### config.mk
export PLATFORM = asap7
export DESIGN_NAME = ram_arbiter
export DESIGN_NICKNAME = d
export VERILOG_FILES = /design/src/rtl/simplecpu_pkg.sv /design/src/rtl/rr_arb2.sv /design/src/rtl/ram_arbiter.sv
export SDC_FILE = /design/constraint.sdc
export NUM_CORES = 1
export LEC_CHECK = 0
export BUFFER_PORTS_ARGS = -buffer_cell BUFx3_ASAP7_75t_R
export CELL_PAD_IN_SITES_DETAIL_PLACEMENT = 2
export CELL_PAD_IN_SITES_GLOBAL_PLACEMENT = 2
export CORE_MARGIN = 1.5
export CORE_UTILIZATION = 40
export CORNER = BC
export DETAILED_ROUTE_END_ITERATION = 8
export PLACE_DENSITY = 0.85
export SYNTH_ARGS = -nofsm -noshare
export SYNTH_HDL_FRONTEND = slang
export SYNTH_SLANG_ARGS = --single-unit
### constraint.sdc
# times in ps, capacitances in fF
create_clock -name clk -period 290 [get_ports clk]
set_clock_uncertainty 5 [all_clocks]
set_input_delay 43.5 -clock clk [delete_from_list [all_inputs] [get_ports clk]]
set_output_delay 43.5 -clock clk [all_outputs]
set_load 0.5 [all_outputs]
### src/rtl/simplecpu_pkg.sv
// simplecpu_pkg: shared RAM geometry and requester identifiers.
//   DATA_W, ADDR_W, DEPTH : default RAM word width, address width, word count
//   port_e                : requester index (PORT_HOST=0, PORT_CPU=1)
package simplecpu_pkg;
  localparam int DATA_W = 8;
  localparam int ADDR_W = 4;
  localparam int DEPTH = 2 ** ADDR_W;
  typedef enum logic {PORT_HOST = 1'b0, PORT_CPU = 1'b1} port_e;
endpackage

### src/rtl/rr_arb2.sv
// rr_arb2: two-input round-robin arbiter with host burst lock and fixed-priority option.
//   clk, reset      : clock, asynchronous active-low reset
//   h_req, h_lock   : host request and burst lock
//   c_req           : CPU request
//   h_gnt, c_gnt    : combinational one-hot grants (both 0 in reset)
module rr_arb2 import simplecpu_pkg::*; #(
  parameter int HOST_PRIO = 0
) (
  input  logic clk,
  input  logic reset,
  input  logic h_req,
  input  logic h_lock,
  input  logic c_req,
  output logic h_gnt,
  output logic c_gnt
);
  port_e last_winner;
  logic locked;
  // Host wins when locked, alone, favoured by priority, or when the CPU won last.
  always_comb begin
    h_gnt = reset & h_req & (locked | !c_req | (HOST_PRIO != 0) | (last_winner == PORT_CPU));
    c_gnt = reset & c_req & !locked & !h_gnt;
  end
  // A granted host with h_lock keeps the lock; any cycle without that drops it.
  always_ff @(posedge clk or negedge reset)
    if (!reset) begin
      locked <= 1'b0;
      last_winner <= PORT_CPU;
    end else begin
      locked <= h_gnt & h_lock;
      if (h_gnt) last_winner <= PORT_HOST;
      else if (c_gnt) last_winner <= PORT_CPU;
    end
endmodule

### src/rtl/ram_arbiter.sv
// ram_arbiter: single-port RAM shared by a host (loader) and a CPU, one access per clock.
//   clk, reset                          : clock, asynchronous active-low reset
//   h_req/h_we/h_addr/h_wdata/h_lock    : host request, write enable, address, data, burst lock
//   h_gnt/h_rvalid/h_rdata              : host grant, registered read valid and data
//   c_req/c_we/c_addr/c_wdata           : CPU request side (no lock)
//   c_gnt/c_rvalid/c_rdata              : CPU grant, registered read valid and data
module ram_arbiter #(
  parameter int DATA_W = simplecpu_pkg::DATA_W,
  parameter int ADDR_W = simplecpu_pkg::ADDR_W,
  parameter int HOST_PRIO = 0
) (
  input  logic              clk,
  input  logic              reset,
  input  logic              h_req,
  input  logic              h_we,
  input  logic [ADDR_W-1:0] h_addr,
  input  logic [DATA_W-1:0] h_wdata,
  input  logic              h_lock,
  output logic              h_gnt,
  output logic              h_rvalid,
  output logic [DATA_W-1:0] h_rdata,
  input  logic              c_req,
  input  logic              c_we,
  input  logic [ADDR_W-1:0] c_addr,
  input  logic [DATA_W-1:0] c_wdata,
  output logic              c_gnt,
  output logic              c_rvalid,
  output logic [DATA_W-1:0] c_rdata
);
  logic [DATA_W-1:0] mem [2**ADDR_W];
  logic wr;
  logic [ADDR_W-1:0] wr_addr;
  logic [DATA_W-1:0] wr_data;
  rr_arb2 #(.HOST_PRIO(HOST_PRIO)) u_arb (
    .clk(clk), .reset(reset), .h_req(h_req), .h_lock(h_lock), .c_req(c_req),
    .h_gnt(h_gnt), .c_gnt(c_gnt)
  );
  always_comb begin
    wr = (h_gnt & h_we) | (c_gnt & c_we);
    wr_addr = h_gnt ? h_addr : c_addr;
    wr_data = h_gnt ? h_wdata : c_wdata;
  end
  // Memory contents survive reset.
  always_ff @(posedge clk)
    if (wr) mem[wr_addr] <= wr_data;
  // Read data only updates on a granted read, so it holds between reads.
  always_ff @(posedge clk or negedge reset)
    if (!reset) begin
      h_rvalid <= 1'b0;
      c_rvalid <= 1'b0;
      h_rdata <= '0;
      c_rdata <= '0;
    end else begin
      h_rvalid <= h_gnt & !h_we;
      c_rvalid <= c_gnt & !c_we;
      if (h_gnt & !h_we) h_rdata <= mem[h_addr];
      if (c_gnt & !c_we) c_rdata <= mem[c_addr];
    end
endmodule
==> metrics.md, run 1 <==
| Metric | Value |
|---|---|
| Mean Syn Cell Area | `0.126 um^2` |
| DRT iter0 DRCs | `224` |
| Vias | `10000` |
| Max Cap Violations | `0` |
| Final Util | `43.3%` |
| WL M2 | `1.55 mm` |
| Hold Crit Class | `in2async` |
| Worst Path Required | `242 ps` |
| Maximum vdd drop | `5.76 mV` |
| RSZ-0062 raised after global routing | `false` |
| Worst skew pair latency | `66 ps` |
| Synthesized area | `129 um^2` |
| Cell Pwr Density | `20500 nW/um^2` |
| DP Wirelength | `2.75 mm` |
| Die H | `20.9 um` |
| Max-slew violations | `0` |
| Yosys top cell by area | `DFFHQNx1` |
| Layout area overhead | `7.35%` |
| Register area share after synthesis | `34.9%` |
| Gate Count Post-Synth | `1019` |
| # port buffers | `50` |
| Clk slew on worst S/H paths | `13 ps` |
| CTS tree | `built` |
| LEAKAGE | `86.4 nW` |
| Wire per inst | `3.12 um` |
| First-pass GRT wire length | `5.55 mm` |
| ANT cells | `0` |
| Status | `complete, no violations` |
| Critical path class | `reg2out` |
| Crit end category | `output port` |
| Setup Slack @ Placement | `22.2 ps` |
| Prevailing post-synth register cell | `DFFHQNx1` |
| Core area | `319 um^2` |
| Fin crit share | `92.7%` |
| Via density per instance | `8.34` |
| Final std cells w/o fill | `1199` |
| Crit path arrival time | `220 ps` |
| Synth unique cells | `38` |
| RD Place Congestion | `0.579` |
| Starting density of the core | `40.3%` |
| Slew headroom | `60.3%` |
| I/O pin count | `51` |
| Synth top area share | `29.0%` |
| Clock sink count | `148` |
| DR pass1 iterations | `4` |
| Gr usage total | `10.3%` |
| Routed length on M4 | `319 um` |
| Crit path launch type | `flop` |
| Storage element area | `44.9 um^2` |
| Grt total ovfl | `0` |
| Area of the die | `439 um^2` |
| Fin Hold WS | `4.77 ps` |
| Total negative slack | `0 ps` |
| # rows | `66` |
| Synth area leaders | `DFFHQNx1 (29%), AO21x1 (9.3%), OA21x2 (8.8%), AND2x2 (7.9%), NAND2x1 (6.4%)` |
| H-tree depth | `4` |
| Die width | `20.9 um` |
| Total Wirelength | `3.74 mm` |
| Clock buffer count from CTS | `17` |
| Residual DRC | `0` |
| Yosys reg bits | `148` |
| Vias in the first global route | `9348` |
| WL M3 | `1.83 mm` |
| Area of the multi-input gates | `74.3 um^2` |
| Root Buffer Master | `BUFx4` |
| Ratio of cells with drive above 1 in the final layout | `37.1%` |
| Worst slew pin tran | `127 ps` |
| Filler Cells Inserted | `1977` |
| Crit path time final | `269 ps` |
| Max FO, Critical Path | `21` |
| Final Net Count | `1085` |
| Largest net degree at the start of global routing | `50` |
| Inst Count DP | `1157` |
| Max Root-Sink Buffers | `2` |
| Final Hold Fails | `0` |
| Final number of setup-violating endpoints | `0` |
| Post-DRT Antenna Nets | `0` |
| Fmax achieved | `3720 MHz` |
| Final setup margin | `21.2 ps` |
| Ys async rst share | `13.5%` |
| Yosys Warn Count | `1` |
path summary, 6_finish.rpt:
path | endpoint | slack, ps | cells after the start | startpoint
setup / recovery | c_gnt | 21 | 6 | u_arb.last_winner$_DFFE_PN1P_
hold / removal | h_rdata[0]$_DFFE_PN0P_ | 5 | 3 | reset
setup reg to reg | h_rdata[6]$_DFFE_PN0P_ | 37 | 6 | u_arb.locked$_DFF_PN0_
hold reg to reg | mem[2][2]$_DFFE_PP_ | 33 | 1 | mem[2][2]$_DFFE_PP_
max in group asynchronous | u_arb.last_winner$_DFFE_PN1P_ | 245 | 3 | reset
min in group clk | u_arb.locked$_DFF_PN0_ | 6 | 3 | h_req
stage by stage:
| step | instance area [um^2] | power (mW) |
|---|---|---|
| CTS | 138 | 2.84 |
| floorplan | 130 | 1.97 |
| finish | 138 | 2.84 |
| global route | 138 | 2.91 |
| global placement | 133 | 2.10 |
| detailed placement | 133 | 2.12 |
synth_stat cells (7+ instances only):
cell / number
AO21x1: 137
DFFHQNx1: 128
AND2x2: 117
OA21x2: 111
NAND2x1: 94
AOI21x1: 64
BUFx2: 60
INVx1: 45
AND3x1: 34
AO221x1: 28
OA211x2: 25
DFFASRHQNx1: 20
NOR2x1: 18
AO22x1: 17
BUFx3: 13
BUFx6f: 13
OR2x2: 12
OAI22x1: 11
AND5x1: 10
OR4x1: 10
OR3x1: 8
OAI21x1: 7
registers in the layout, indices dropped and copies added (netlist names):
register,flops
u_arb.locked,1
h_rvalid,1
mem,128
c_rvalid,1
c_rdata,8
h_rdata,8
u_arb.last_winner,1
metal layers:
layer	GRT usage (%)	share of wire, %	vias up
M1	-	-	3644
M2	25.4	42	5786
M3	21.1	49	544
M4	1.98	8.5	29
M5	1.44	1.0	0
M6	0	0	0
M7	0	0	-
cells in the final DEF, fill, tap and decap left out, types with 25 or more instances in the layout:
cell / Yosys / routed
AO21x1: 137 / 137
DFFHQNx1: 128 / 128
AND2x2: 117 / 117
OA21x2: 111 / 111
NAND2x1: 94 / 94
BUFx3: 13 / 71
AOI21x1: 64 / 64
INVx1: 45 / 45
AND3x1: 34 / 34
AO221x1: 28 / 28
OA211x2: 25 / 25
critical path, cell delays in order (launching register included):
cell	delay (ps)
DFFASRHQNx1	55
NAND3x2	22
NAND2x1	11
INVx1	8
BUFx3	27
NOR2x1	16
BUFx3	16
cell families (layout without fill, tap and decap cells):
group	after synthesis	count (layout)	synth area share, %
other cells	1	20	0.0340
buf+inv	133	162	7.41
compound gates	413	413	34.4
simple gates	324	324	23.3
flops	148	148	34.9
what timing repair did:
item / 4_1_cts / 5_1_grt
endpoints found under the hold margin: 28 / 0
gates resized for setup: 0 / 0
setup endpoints to repair: 1 / 1
hold buffers: 8 / 0
setup buffers: 1 / 1
pin swaps: 0 / 1
cell type report:
type | count | share of cell area, %
multi-input combinational | 737 | 53.7
sequential | 148 | 32.5
timing repair buffer | 84 | 5.44
clock buffer | 22 | 2.82
tap | 132 | 2.78
inverter | 46 | 1.47
clock inverter | 10 | 0.643
tie | 20 | 0.633
report_power, final:
group	switching, mW	total [mW]	internal [mW]
sequential	0.184	1.26	1.08
clock	0.338	0.726	0.388
combinational	0.356	0.844	0.489
total	0.877	2.84	1.96
(Power assumes the default switching activity.)
==> run 2: changes to the inputs <==
- CORE_UTILIZATION: 40 -> 41
- PLACE_DENSITY: 0.85 -> 0.87
==> metrics.md, run 2 (synthesis gave the netlist of run 1 again) <==
| Metric | Value |
|---|---|
| Wire per inst | `3.20 um (was 3.12 um)` |
| Fin crit share | `94.5% (was 92.7%)` |
| Max FFs per register | `128 (unchanged)` |
| Final Util | `44.5% (was 43.3%)` |
| I/O pin count | `51 (unchanged)` |
| DP Wirelength | `2.76 mm (was 2.75 mm)` |
| Total negative slack | `0 ps (unchanged)` |
| Worst skew pair latency | `66 ps (about the same)` |
| Ratio of cells with drive above 1 in the final layout | `36.8% (was 37.1%)` |
| Vias | `10000 (about the same)` |
| Cts repair resizes | `0 (unchanged)` |
| # port buffers | `50 (unchanged)` |
| Vias in the first global route | `9246 (was 9348)` |
| Max Cap Violations | `0 (unchanged)` |
| Final Hold Fails | `0 (unchanged)` |
| Max-slew violations | `0 (unchanged)` |
| Critical path class | `reg2out (unchanged)` |
| RD Place Congestion | `0.620 (was 0.579)` |
| Die width | `20.7 um (was 20.9 um)` |
| Root Buffer Master | `BUFx4 (unchanged)` |
| Largest register by flop count | `mem (unchanged)` |
| Crit path launch type | `flop (unchanged)` |
| Most frequent cells in the layout | `AO21x1 (137), DFFHQNx1 (128), AND2x2 (117) (unchanged)` |
| Crit path time final | `274 ps (was 269 ps)` |
| Cell Pwr Density | `20700 nW/um^2 (was 20500 nW/um^2)` |
| Grt total ovfl | `0 (unchanged)` |
| Clock buffer count from CTS | `17 (unchanged)` |
| Max Root-Sink Buffers | `2 (unchanged)` |
| First-pass GRT wire length | `5.62 mm (was 5.55 mm)` |
| Biggest regs | `mem (128), c_rdata (8), h_rdata (8) (unchanged)` |
| # rows | `65 (was 66)` |
| ANT cells | `0 (unchanged)` |
| Post-DRT Antenna Nets | `0 (unchanged)` |
| Starting density of the core | `41.4% (was 40.3%)` |
| Clk slew on worst S/H paths | `15 ps (was 13 ps)` |
| Final setup margin | `15.9 ps (was 21.2 ps)` |
| Largest net degree at the start of global routing | `50 (unchanged)` |
| DRT iter0 DRCs | `246 (was 224)` |
| Crit path arrival time | `226 ps (was 220 ps)` |
| Maximum vdd drop | `4.91 mV (was 5.76 mV)` |
| Via density per instance | `8.42 (was 8.34)` |
| Area of the die | `430 um^2 (was 439 um^2)` |
| RSZ-0062 raised after global routing | `false (unchanged)` |
| Crit end category | `output port (unchanged)` |
| Clock sink count | `148 (unchanged)` |
| Max FO, Critical Path | `18 (was 21)` |
| Die H | `20.7 um (was 20.9 um)` |
| DR pass1 iterations | `4 (unchanged)` |
| Total Wirelength | `3.82 mm (was 3.74 mm)` |
| Worst Path Required | `242 ps (about the same)` |
| Status | `complete, no violations (unchanged)` |
| Final Net Count | `1080 (was 1085)` |
| Setup Slack @ Placement | `32.3 ps (was 22.2 ps)` |
| LEAKAGE | `85.8 nW (was 86.4 nW)` |
| Final number of setup-violating endpoints | `0 (unchanged)` |
| Worst slew pin tran | `120 ps (was 127 ps)` |
| Most common cell after layout, fill and taps aside | `AO21x1 (unchanged)` |
| CTS tree | `built (unchanged)` |
| Slew headroom | `62.4% (was 60.3%)` |
| Core area | `311 um^2 (was 319 um^2)` |
| H-tree depth | `4 (unchanged)` |
| Residual DRC | `0 (unchanged)` |
| Hold Crit Class | `in2reg (was in2async)` |
| Gr usage total | `10.6% (was 10.3%)` |
| Fmax achieved | `3650 MHz (was 3720 MHz)` |
| Layout area overhead | `7.31% (was 7.35%)` |
-- run 2: stage by stage --
stage	cells	instance area, um^2	total power [mW]	hold slack, ps
finish	1192	138	2.87	2.75
global route	1192	138	2.94	0.355
CTS	1190	138	2.87	0.793
detailed placement	1149	132	2.12	33.8
global placement	1149	132	2.11	32.9
floorplan	1038	130	1.97	12.7
-- run 2: cell type report --
class                      instances  area [um^2]
tap                              130         3.79
timing repair buffer              79         6.90
clock buffer                      20         3.85
inverter                          46         2.03
fill                            1930          173
tie                               20        0.875
sequential                       148         44.9
clock inverter                    12         1.57
multi-input combinational        737         74.3
-- run 2: final timing paths --
kind	from	to	slack [ps]	cells after the start
max in group asynchronous	reset	c_rdata[0]$_DFFE_PN0P_	227	5
worst min register to register	mem[14][6]$_DFFE_PP_	mem[14][6]$_DFFE_PP_	34	1
min in group asynchronous	reset	u_arb.last_winner$_DFFE_PN1P_	14	5
worst max-delay path	u_arb.last_winner$_DFFE_PN1P_	c_gnt	16	6
worst min-delay path	h_req	u_arb.locked$_DFF_PN0_	3	3
worst max register to register	u_arb.last_winner$_DFFE_PN1P_	mem[6][3]$_DFFE_PP_	31	7
-- run 2: layer usage --
layer | global-route usage (%) | vias to the layer above | wire [um]
M1 | - | 3634 | -
M2 | 25.5 | 5723 | 1510
M3 | 21.5 | 631 | 1850
M4 | 2.94 | 45 | 398
M5 | 1.32 | 2 | 50
M6 | 0 | 0 | 2
M7 | 0 | - | 0
-- run 2: what timing repair did --
| action | in CTS | in global routing |
|---|---|---|
| setup buffers | 0 | 2 |
| hold buffers | 9 | 0 |
| endpoints found under the hold margin | 27 | 0 |
| endpoints found under the setup margin | 0 | 1 |
-- run 2: critical path: stages, from the launching register on --
cell	delay (ps)
DFFASRHQNx1	56
NAND3x2	19
NAND2x1	10
INVx1	14
BUFx3	28
NOR2x1	15
BUFx3	15
-- run 2: power by group --
part / switching [mW] / internal (mW) / leakage (nW)
Combinational: 0.360 / 0.486 / 61.2
Sequential: 0.186 / 1.08 / 20.0
Clock: 0.355 / 0.399 / 4.54
==> run 3: changes to the inputs <==
- CORE_ASPECT_RATIO: not set -> 0.6
==> metrics.md, run 3 (synthesis gave the netlist of run 1 again) <==
| Metric | Value |
|---|---|
| Status | `complete, no violations (unchanged)` |
| WL M3 | `1.66 mm (was 1.85 mm)` |
| Most frequent cells in the layout | `AO21x1 (137), DFFHQNx1 (128), AND2x2 (117) (unchanged)` |
| Biggest regs | `mem (128), c_rdata (8), h_rdata (8) (unchanged)` |
| Residual DRC | `0 (unchanged)` |
| Area of the die | `433 um^2 (was 430 um^2)` |
| Max FO, Critical Path | `15 (was 18)` |
| Most common cell after layout, fill and taps aside | `AO21x1 (unchanged)` |
| Clk slew on worst S/H paths | `11 ps (was 15 ps)` |
| Fmax achieved | `3760 MHz (was 3650 MHz)` |
| Filler Cells Inserted | `1887 (was 1930)` |
| Total negative slack | `0 ps (unchanged)` |
| Final Util | `45.2% (was 44.5%)` |
| Root Buffer Master | `BUFx8 (was BUFx4)` |
| Setup Slack @ Placement | `35.8 ps (was 32.3 ps)` |
| Vias | `10400 (was 10000)` |
| CTS tree | `built (unchanged)` |
| Post-DRT Antenna Nets | `0 (unchanged)` |
| I/O pin count | `51 (unchanged)` |
| Via density per instance | `8.98 (was 8.42)` |
| LEAKAGE | `88.2 nW (was 85.8 nW)` |
| Crit path arrival time | `305 ps (was 226 ps)` |
| Total Wirelength | `3.99 mm (was 3.82 mm)` |
| Layout area overhead | `8.25% (was 7.31%)` |
| Gr usage total | `11.0% (was 10.6%)` |
| Crit end category | `flop (was output port)` |
| DP Wirelength | `2.93 mm (was 2.76 mm)` |
| Grt total ovfl | `0 (unchanged)` |
| DR pass1 iterations | `4 (unchanged)` |
| Cts repair resizes | `0 (unchanged)` |
| Largest register by flop count | `mem (unchanged)` |
| Max Cap Violations | `0 (unchanged)` |
| Worst R2R Setup Slack | `24 ps (was 31 ps)` |
| RD Place Congestion | `0.620 (about the same)` |
| RSZ-0062 raised after global routing | `false (unchanged)` |
| Final Power | `3.19 mW (was 2.87 mW)` |
| # rows | `50 (was 65)` |
| Clock sink count | `148 (unchanged)` |
| Crit path time final | `266 ps (was 274 ps)` |
| Worst slew pin tran | `138 ps (was 120 ps)` |
| Cell Pwr Density | `22900 nW/um^2 (was 20700 nW/um^2)` |
| Crit-path cells | `AND3x4, OR3x1, AO221x1, OA33x2, OAI21x1 (was NAND3x2, NAND2x1, INVx1, BUFx3, NOR2x1, BUFx3)` |
| Final number of setup-violating endpoints | `0 (unchanged)` |
| # port buffers | `50 (unchanged)` |
| Post-route cell area | `139 um^2 (was 138 um^2)` |
| Worst skew pair latency | `63 ps (was 66 ps)` |
| Critical path class | `reg2reg (was reg2out)` |
| Final setup margin | `24.3 ps (was 15.9 ps)` |
| Wire per inst | `3.45 um (was 3.20 um)` |
| Largest net degree at the start of global routing | `49 (was 50)` |
| CP peak stage delay | `63 ps (was 56 ps)` |
| Max FFs per register | `128 (unchanged)` |
| Maximum vdd drop | `6.88 mV (was 4.91 mV)` |
| Routed length on M4 | `583 um (was 398 um)` |
| Vias in the first global route | `9108 (was 9246)` |
| Slew headroom | `57.0% (was 62.4%)` |
| Starting density of the core | `41.8% (was 41.4%)` |
| Fin crit share | `91.6% (was 94.5%)` |
| Ratio of cells with drive above 1 in the final layout | `36.5% (was 36.8%)` |
| Worst Path Required | `329 ps (was 242 ps)` |
| Max Root-Sink Buffers | `2 (unchanged)` |
| Die H | `16.7 um (was 20.7 um)` |
| DRT iter0 DRCs | `330 (was 246)` |
| Critical path's slowest cell | `DFFASRHQNx1 (unchanged)` |
| First-pass GRT wire length | `5.81 mm (was 5.62 mm)` |
| ANT cells | `0 (unchanged)` |
| Die width | `25.9 um (was 20.7 um)` |
| H-tree depth | `4 (unchanged)` |
| Crit path launch type | `flop (unchanged)` |
| Area after DPL | `131 um^2 (was 132 um^2)` |
| Final Hold Fails | `0 (unchanged)` |
| Max-slew violations | `0 (unchanged)` |
| Core area | `308 um^2 (was 311 um^2)` |
| Clock buffer count from CTS | `17 (unchanged)` |
| Final Net Count | `1074 (was 1080)` |
| Postcts setup bufs | `0 (unchanged)` |
| Hold Crit Class | `in2async (was in2reg)` |
| WL M2 | `1.72 mm (was 1.51 mm)` |
==> run 3: power breakdown <==
part | leakage (nW) | switching (mW) | total [mW] | internal, mW
Sequential | 20.0 | 0.190 | 1.27 | 1.08
Clock | 7.37 | 0.419 | 1.07 | 0.654
Combinational | 60.8 | 0.362 | 0.847 | 0.485
==> run 3: what timing repair did <==
action                                 CTS  global route
endpoints found under the hold margin    3             0
hold buffers                             3             0
setup endpoints to repair                0             0
==> run 3: final timing paths <==
path / start / to / depth (start not counted)
min in group clk: h_wdata[2] / mem[9][2]$_DFFE_PP_ / 3
max in group asynchronous: reset / u_arb.last_winner$_DFFE_PN1P_ / 3
min reg2reg: mem[13][4]$_DFFE_PP_ / mem[13][4]$_DFFE_PP_ / 1
min: reset / u_arb.locked$_DFF_PN0_ / 3
max: u_arb.locked$_DFF_PN0_ / h_rdata[2]$_DFFE_PN0P_ / 5
max reg2reg: u_arb.locked$_DFF_PN0_ / h_rdata[2]$_DFFE_PN0P_ / 5
==> run 3: area by class of cell <==
class,instances,area (um^2),area share [%]
Tap cell,100,2.92,2.09
Multi-Input combinational cell,737,74.3,53.3
Inverter,46,2.03,1.45
Tie cell,20,0.875,0.627
Timing Repair Buffer,73,6.46,4.63
Sequential cell,148,44.9,32.2
Clock buffer,20,6.21,4.45
Clock inverter,12,1.74,1.24
==> run 3: per-layer routing <==
| metal | vias to the layer above | track usage [%] | share of wire, % |
|---|---|---|---|
| M4 | 42 | 4.88 | 15 |
| M3 | 826 | 18.5 | 42 |
| M1 | 3622 | - | - |
| M7 | - | 0 | 0 |
| M2 | 5887 | 29.5 | 43 |
| M5 | 2 | 1.03 | 0.73 |
| M6 | 0 | 0 | 0 |
==> run 3: critical path: cells and delay by family (launching register included) <==
kind	cells	cell delay (ps)
AOI/OAI and AO/OA	3	78
DFF	1	63
and+or+nand+nor	2	89
==> run 3: per-stage QoR <==
step                      hold slack, ps  std cells
after floorplan                     12.7       1038
after global placement              33.1       1121
after detailed placement            33.6       1121
after CTS                          0.631       1156
after global routing                1.56       1156
final                               2.54       1156
